`src/rtl/uart_pkg.sv`:
```
// uart_pkg: shared UART state encoding, oversampling constants and baud divisor helper.
package uart_pkg;

    typedef enum logic [2:0] {IDLE, START, DATA, PARITY, STOP} uart_rx_state_t;

    localparam int OVERSAMPLE = 16;
    localparam int MID_SAMPLE = 8;

    function automatic int calc_div(input int clk_hz, input int baud);
        return (clk_hz + OVERSAMPLE * baud / 2) / (OVERSAMPLE * baud);
    endfunction

endpackage

```
`src/rtl/uart_baud_tick.sv`:
```
// uart_baud_tick: 1-cycle tick every DIV clocks; restartI realigns the phase to zero.
module uart_baud_tick #(
    parameter int DIV = 10
) (
    input  logic clkI,
    input  logic rstI,
    input  logic restartI,
    output logic tickO
);

    localparam int W = $clog2(DIV);

    logic [W-1:0] cnt_q, cnt_d;

    assign tickO = cnt_q == W'(DIV - 1);

    always_comb cnt_d = (restartI || tickO) ? '0 : cnt_q + W'(1);

    always_ff @(posedge clkI) begin
        if (rstI) cnt_q <= '0;
        else      cnt_q <= cnt_d;
    end

endmodule

```
`src/rtl/uart_rx.sv`:
```
// uart_rx: 16x-oversampled UART receiver (8N1) with a 1-entry valid/ready output buffer.
// Define UART_RX_PARITY_EN to add an even-parity bit and the parityErrO output.
module uart_rx
    import uart_pkg::*;
#(
    parameter int CLK_HZ    = 50_000_000,
    parameter int BAUD      = 9600,
    parameter int DATA_BITS = 8
) (
    input  logic                 clkI,
    input  logic                 rstI,
    input  logic                 rxI,
    output logic [DATA_BITS-1:0] dataO,
    output logic                 validO,
    input  logic                 readyI,
    output logic                 frameErrO,
    output logic                 overrunO,
    output logic                 busyO
`ifdef UART_RX_PARITY_EN
    ,
    output logic                 parityErrO
`endif
);

    localparam int DIV = calc_div(CLK_HZ, BAUD);
`ifdef UART_RX_PARITY_EN
    localparam uart_rx_state_t AFTER_DATA = PARITY;
`else
    localparam uart_rx_state_t AFTER_DATA = STOP;
`endif

    if (DIV < 2) begin : g_div_chk
        $error("uart_rx: baud divisor must be >= 2");
    end
    if (DATA_BITS < 5 || DATA_BITS > 8) begin : g_bits_chk
        $error("uart_rx: DATA_BITS must be 5..8");
    end

    logic                 rx_m_q, rx_s_q;
    uart_rx_state_t       state_q, state_d;
    logic [3:0]           smp_q, smp_d;
    logic [2:0]           idx_q, idx_d;
    logic [DATA_BITS-1:0] sh_q, sh_d, data_q, data_d;
    logic                 armed_q, armed_d;
    logic                 valid_q, valid_d;
    logic                 ferr_q, ferr_d;
    logic                 ovr_q, ovr_d;
    logic                 tick, restart, mid, load;
`ifdef UART_RX_PARITY_EN
    logic                 pbad_q, pbad_d;
    logic                 perr_q, perr_d;
`endif

    uart_baud_tick #(.DIV(DIV)) u_tick (
        .clkI    (clkI),
        .rstI    (rstI),
        .restartI(restart),
        .tickO   (tick)
    );

    assign mid = tick && smp_q == 4'(MID_SAMPLE - 1);

    // armed_q blocks a new start until the line has been seen idle, which also absorbs breaks
    always_comb begin
        state_d = state_q;
        smp_d   = tick ? smp_q + 4'd1 : smp_q;
        idx_d   = idx_q;
        sh_d    = sh_q;
        armed_d = armed_q;
        restart = 1'b0;
        load    = 1'b0;
        ferr_d  = 1'b0;
`ifdef UART_RX_PARITY_EN
        pbad_d  = pbad_q;
        perr_d  = 1'b0;
`endif
        case (state_q)
            IDLE: begin
                armed_d = armed_q || rx_s_q;
                if (armed_q && !rx_s_q) begin
                    state_d = START;
                    restart = 1'b1;
                    smp_d   = '0;
                    armed_d = 1'b0;
                end
            end
            START: if (mid) begin
                state_d = rx_s_q ? IDLE : DATA;
                idx_d   = '0;
            end
            DATA: if (mid) begin
                sh_d    = {rx_s_q, sh_q[DATA_BITS-1:1]};
                idx_d   = idx_q + 3'd1;
                state_d = idx_q == 3'(DATA_BITS - 1) ? AFTER_DATA : DATA;
            end
`ifdef UART_RX_PARITY_EN
            PARITY: if (mid) begin
                pbad_d  = rx_s_q ^ (^sh_q);
                state_d = STOP;
            end
`endif
            STOP: if (mid) begin
                state_d = IDLE;
                ferr_d  = !rx_s_q;
`ifdef UART_RX_PARITY_EN
                perr_d  = pbad_q;
                load    = rx_s_q && !pbad_q;
`else
                load    = rx_s_q;
`endif
            end
            default: state_d = IDLE;
        endcase
        valid_d = valid_q && !readyI;
        data_d  = data_q;
        ovr_d   = 1'b0;
        if (load) begin
            ovr_d   = valid_q && !readyI;
            valid_d = 1'b1;
            data_d  = (valid_q && !readyI) ? data_q : sh_q;
        end
    end

    always_ff @(posedge clkI) begin
        if (rstI) begin
            rx_m_q  <= 1'b1;
            rx_s_q  <= 1'b1;
            state_q <= IDLE;
            smp_q   <= '0;
            idx_q   <= '0;
            sh_q    <= '0;
            data_q  <= '0;
            armed_q <= 1'b0;
            valid_q <= 1'b0;
            ferr_q  <= 1'b0;
            ovr_q   <= 1'b0;
`ifdef UART_RX_PARITY_EN
            pbad_q  <= 1'b0;
            perr_q  <= 1'b0;
`endif
        end else begin
            rx_m_q  <= rxI;
            rx_s_q  <= rx_m_q;
            state_q <= state_d;
            smp_q   <= smp_d;
            idx_q   <= idx_d;
            sh_q    <= sh_d;
            data_q  <= data_d;
            armed_q <= armed_d;
            valid_q <= valid_d;
            ferr_q  <= ferr_d;
            ovr_q   <= ovr_d;
`ifdef UART_RX_PARITY_EN
            pbad_q  <= pbad_d;
            perr_q  <= perr_d;
`endif
        end
    end

    assign dataO     = data_q;
    assign validO    = valid_q;
    assign frameErrO = ferr_q;
    assign overrunO  = ovr_q;
    assign busyO     = state_q != IDLE;
`ifdef UART_RX_PARITY_EN
    assign parityErrO = perr_q;
`endif

endmodule

```
`config.mk`:
```
export PLATFORM = asap7
export DESIGN_NAME = uart_rx
export DESIGN_NICKNAME = d
export VERILOG_FILES = /design/src/rtl/uart_pkg.sv /design/src/rtl/uart_baud_tick.sv /design/src/rtl/uart_rx.sv
export SDC_FILE = /design/constraint.sdc
export NUM_CORES = 1
export LEC_CHECK = 0
export ABC_AREA = 1
export BUFFER_PORTS_ARGS = -buffer_cell BUFx2_ASAP7_75t_R
export CAP_MARGIN = 20
export CORE_UTILIZATION = 25
export CORNER = BC
export DETAILED_ROUTE_END_ITERATION = 10
export GPL_ROUTABILITY_DRIVEN = 0
export MAX_ROUTING_LAYER = M5
export PLACE_DENSITY = 0.39
export SETUP_SLACK_MARGIN = 15.0
export SLEW_MARGIN = 10
export SYNTH_ARGS = -nofsm -noshare
export SYNTH_HDL_FRONTEND = slang
export SYNTH_SLANG_ARGS = --single-unit
```
`constraint.sdc`:
```
# times in ps, capacitances in fF
create_clock -name clkI -period 477 [get_ports clkI]
set_input_delay 0 -clock clkI [delete_from_list [all_inputs] [get_ports clkI]]
set_output_delay 0 -clock clkI [all_outputs]
set_load 1 [all_outputs]
```
==> impl_results.md <==
- Clock Skew: 2.68 ps
- Worst setup path class: register to register
- CORE AREA: 117 um^2
- Max clock buf depth: 2
- # IOs: 16
- Leak: 19.8 nW
- Post-route DRC: 0
- Placed Area: 32.3 um^2
- CP Max Fanout: 17
- Slowest cell on the critical path: AND3x1
- CTS tree: done
- GR Overflow Total: 0
- Cell taking the most area after synthesis: DFFHQNx1
- Worst min path class: input pin to register
- Final hold violations: 0
- Die Area: 167 um^2
- Largest family of logic cells by synthesized area: simple AND/OR/NAND/NOR gates
- Total GRT Usage: 4.57%
- Post-synthesis adder-cell area fraction: 0%
- CP Capture Point: sh_q[5]
- Mapped Area: 29.7 um^2
- Drt first-iter violations: 34
- CP delay by family, top: simple AND/OR/NAND/NOR gates
- Syn_area_per_cell: 0.130 um^2
- Final number of setup-violating endpoints: 0
- Detailed Place HPWL: 309 um
- Top cells by area, synth: DFFHQNx1 40%, NOR2x1 8.2%, INVx1 6.2%
- RSZ-0062 raised after global routing: no
- Post-place setup slack: 253 ps
- Final instance area: 34.1 um^2
- Syn Nets: 233
- Drt first pass iters: 3
- Worst setup path start: u_tick.cnt_q[1]
- Initial Utilization: 25.4%
- TritonCTS Sinks: 41
- Post-synthesis xor/xnor area fraction: 0%
- Max-slew violations: 0
- Antenna violation net count after detailed routing: 0
- Post-route minimum period: 227 ps
- Critical Path RT: 507 ps
- Critical path capture point type: register
- Reg clk slew, reported paths: 20 ps
- Root Driver: BUFx4
- Critical path cell sequence: INVx2 -> NOR3x2 -> NAND3x2 -> INVx3 -> AND3x1 -> NOR2x1 -> AOI211x1
- Max_cap viols: 0
- Port Buf Inserts: 15
- H-Tree Depth: 2
- Final WL: 428 um
- Post-DR vias/cell: 5.00
- Post-layout power: 0.251 mW
- Async set-reset flop share out of synthesis: 0%
- Largest net degree at the start of global routing: 18
- Die Ht: 12.9 um
- Die width: 12.9 um
- Count leader, synth: INVx1
- Tcrit/Tclk final: 47.6%
- Hold_ws: 3.93 ps
- FF+latch count, synth: 41
- Worst VDD drop: 2.79 mV
- Yosys Warn Count: 1
- Pwr dens: 7380 mW/mm^2
- Worst Path Buf+Inv: 2
- CP startpoint kind: register
- Area growth from synthesis to layout: 14.6%
- Reg2Reg Setup Slack: 250 ps
- Commonest cells post-synth: 42 x INVx1, 41 x DFFHQNx1, 28 x NOR2x1
- CTS Buf Count: 5
- Vias in the first global route: 1687
- First-pass GRT wire length: 760 um
- Seq/Total Area, Yosys: 40.2%
- Crit Reg-Reg Endpoint: sh_q[5]
- Max stage delay on crit path: 69 ps
- WP depth: 7
- Post-synthesis compound-gate area fraction: 17.1%
- FF-to-FF Start: u_tick.cnt_q[1]
- Final net count: 257
- Ys flop type: DFFHQNx1
- Worst-margin pin slew: 137 ps
- Post-DR wirelength/cell: 1.28 um
- Antenna diodes: 0
- Standard-cell rows: 40
- Post-synth top area share: 40.2%
- Area share of and/or/nand/nor cells after synthesis: 32.7%
- Worst reg2reg path depth: 7
- Worst path arrival time: 257 ps
- Setup slack after layout: 250 ps
- Max Fclk: 4.40 GHz
- Routed vias: 1670
- Status: finished, final reports clean
- Share of cells above drive strength 1: 28.0%
- Sum Neg Setup Slack: 0 ps
- Distinct cells, synth: 29
- Normalized max-slew margin: 57.1%
- Post-Syn Instances: 229
- Skew-Pair Late Insertion Delay: 42 ps
==> per-layer routing <==
layer	vias to the layer above	global-route usage [%]	routed length, um
M7	-	-	0
M6	0	-	0
M5	0	0.969	9
M4	11	1.30	18
M3	25	6.48	192
M2	874	8.45	208
M1	760	-	-
==> metrics by stage <==
stage	instances	utilization, %
4_1_cts	334	29.1
5_1_grt	334	29.1
3_5_place_dp	317	27.5
6_report	334	29.1
3_3_place_gp	317	27.5
2_1_floorplan	229	-
==> where the power goes <==
group | internal, mW | switching (mW)
Clock | 0.0591 | 0.0466
Sequential | 0.130 | 0.00206
Combinational | 0.00516 | 0.00811
==> worst min path at each step <==
stage	startpoint	end	slack, ps	cells after the start
finish	readyI	validO	4	5
detailed placement	rxI	rx_m_q	16	2
global placement	rxI	rx_m_q	16	2
floorplan	rxI	rx_m_q	5	1
CTS	readyI	validO	3	5
global route	rxI	rx_m_q	4	5
==> cell type report <==
type                            instances  area (um^2)
Clock buffer                            7         1.06
Clock inverter                          1       0.0729
Fill cell                             560         83.1
Inverter                               46         2.08
Multi-Input combinational cell        135         14.8
Sequential cell                        41         12.0
Tap cell                               80         2.33
Timing Repair Buffer                   24         1.75
==> cells by family (layout without fill, tap and decap cells) <==
group	Yosys count	in the layout
DFF	41	41
AOI/OAI and AO/OA	42	42
and+or+nand+nor	93	93
buffers and inverters	53	78
==> sequential cells by signal, indices dropped and copies added (netlist names), 3 cells and up <==
register	flops
dataO	8
idx_q	3
sh_q	8
smp_q	4
state_q	3
u_tick.cnt_q	9
==> placed cells by master (no fill, tap or decap), drive strengths merged <==
| cell type | n |
|---|---|
| NOR2 | 32 |
| AOI21 | 5 |
| OA21 | 10 |
| AO21 | 6 |
| OR2 | 1 |
| OR4 | 3 |
| AOI22 | 1 |
| OAI21 | 12 |
| NAND3 | 5 |
| INV | 47 |
| OR3 | 3 |
| AND2 | 12 |
| NOR3 | 2 |
| AOI211 | 8 |
| AND3 | 16 |
| NAND2 | 19 |
| DFFHQN | 41 |
| BUF | 31 |
==> worst register-to-register path: stages (launching register included) <==
cell and delay, ps:
DFFHQNx1 53, INVx2 15, NOR3x2 13, NAND3x2 17, INVx3 9, AND3x1 69
NOR2x1 27, AOI211x1 14
==> what timing repair did <==
action / CTS / global route
setup endpoints to repair: 0 / 0
setup buffers: 0 / 0
hold buffers: 9 / 0
hold endpoints to repair: 14 / 0
gates resized for setup: 0 / 0
No activity file was read; power rests on OpenSTA's default activity.
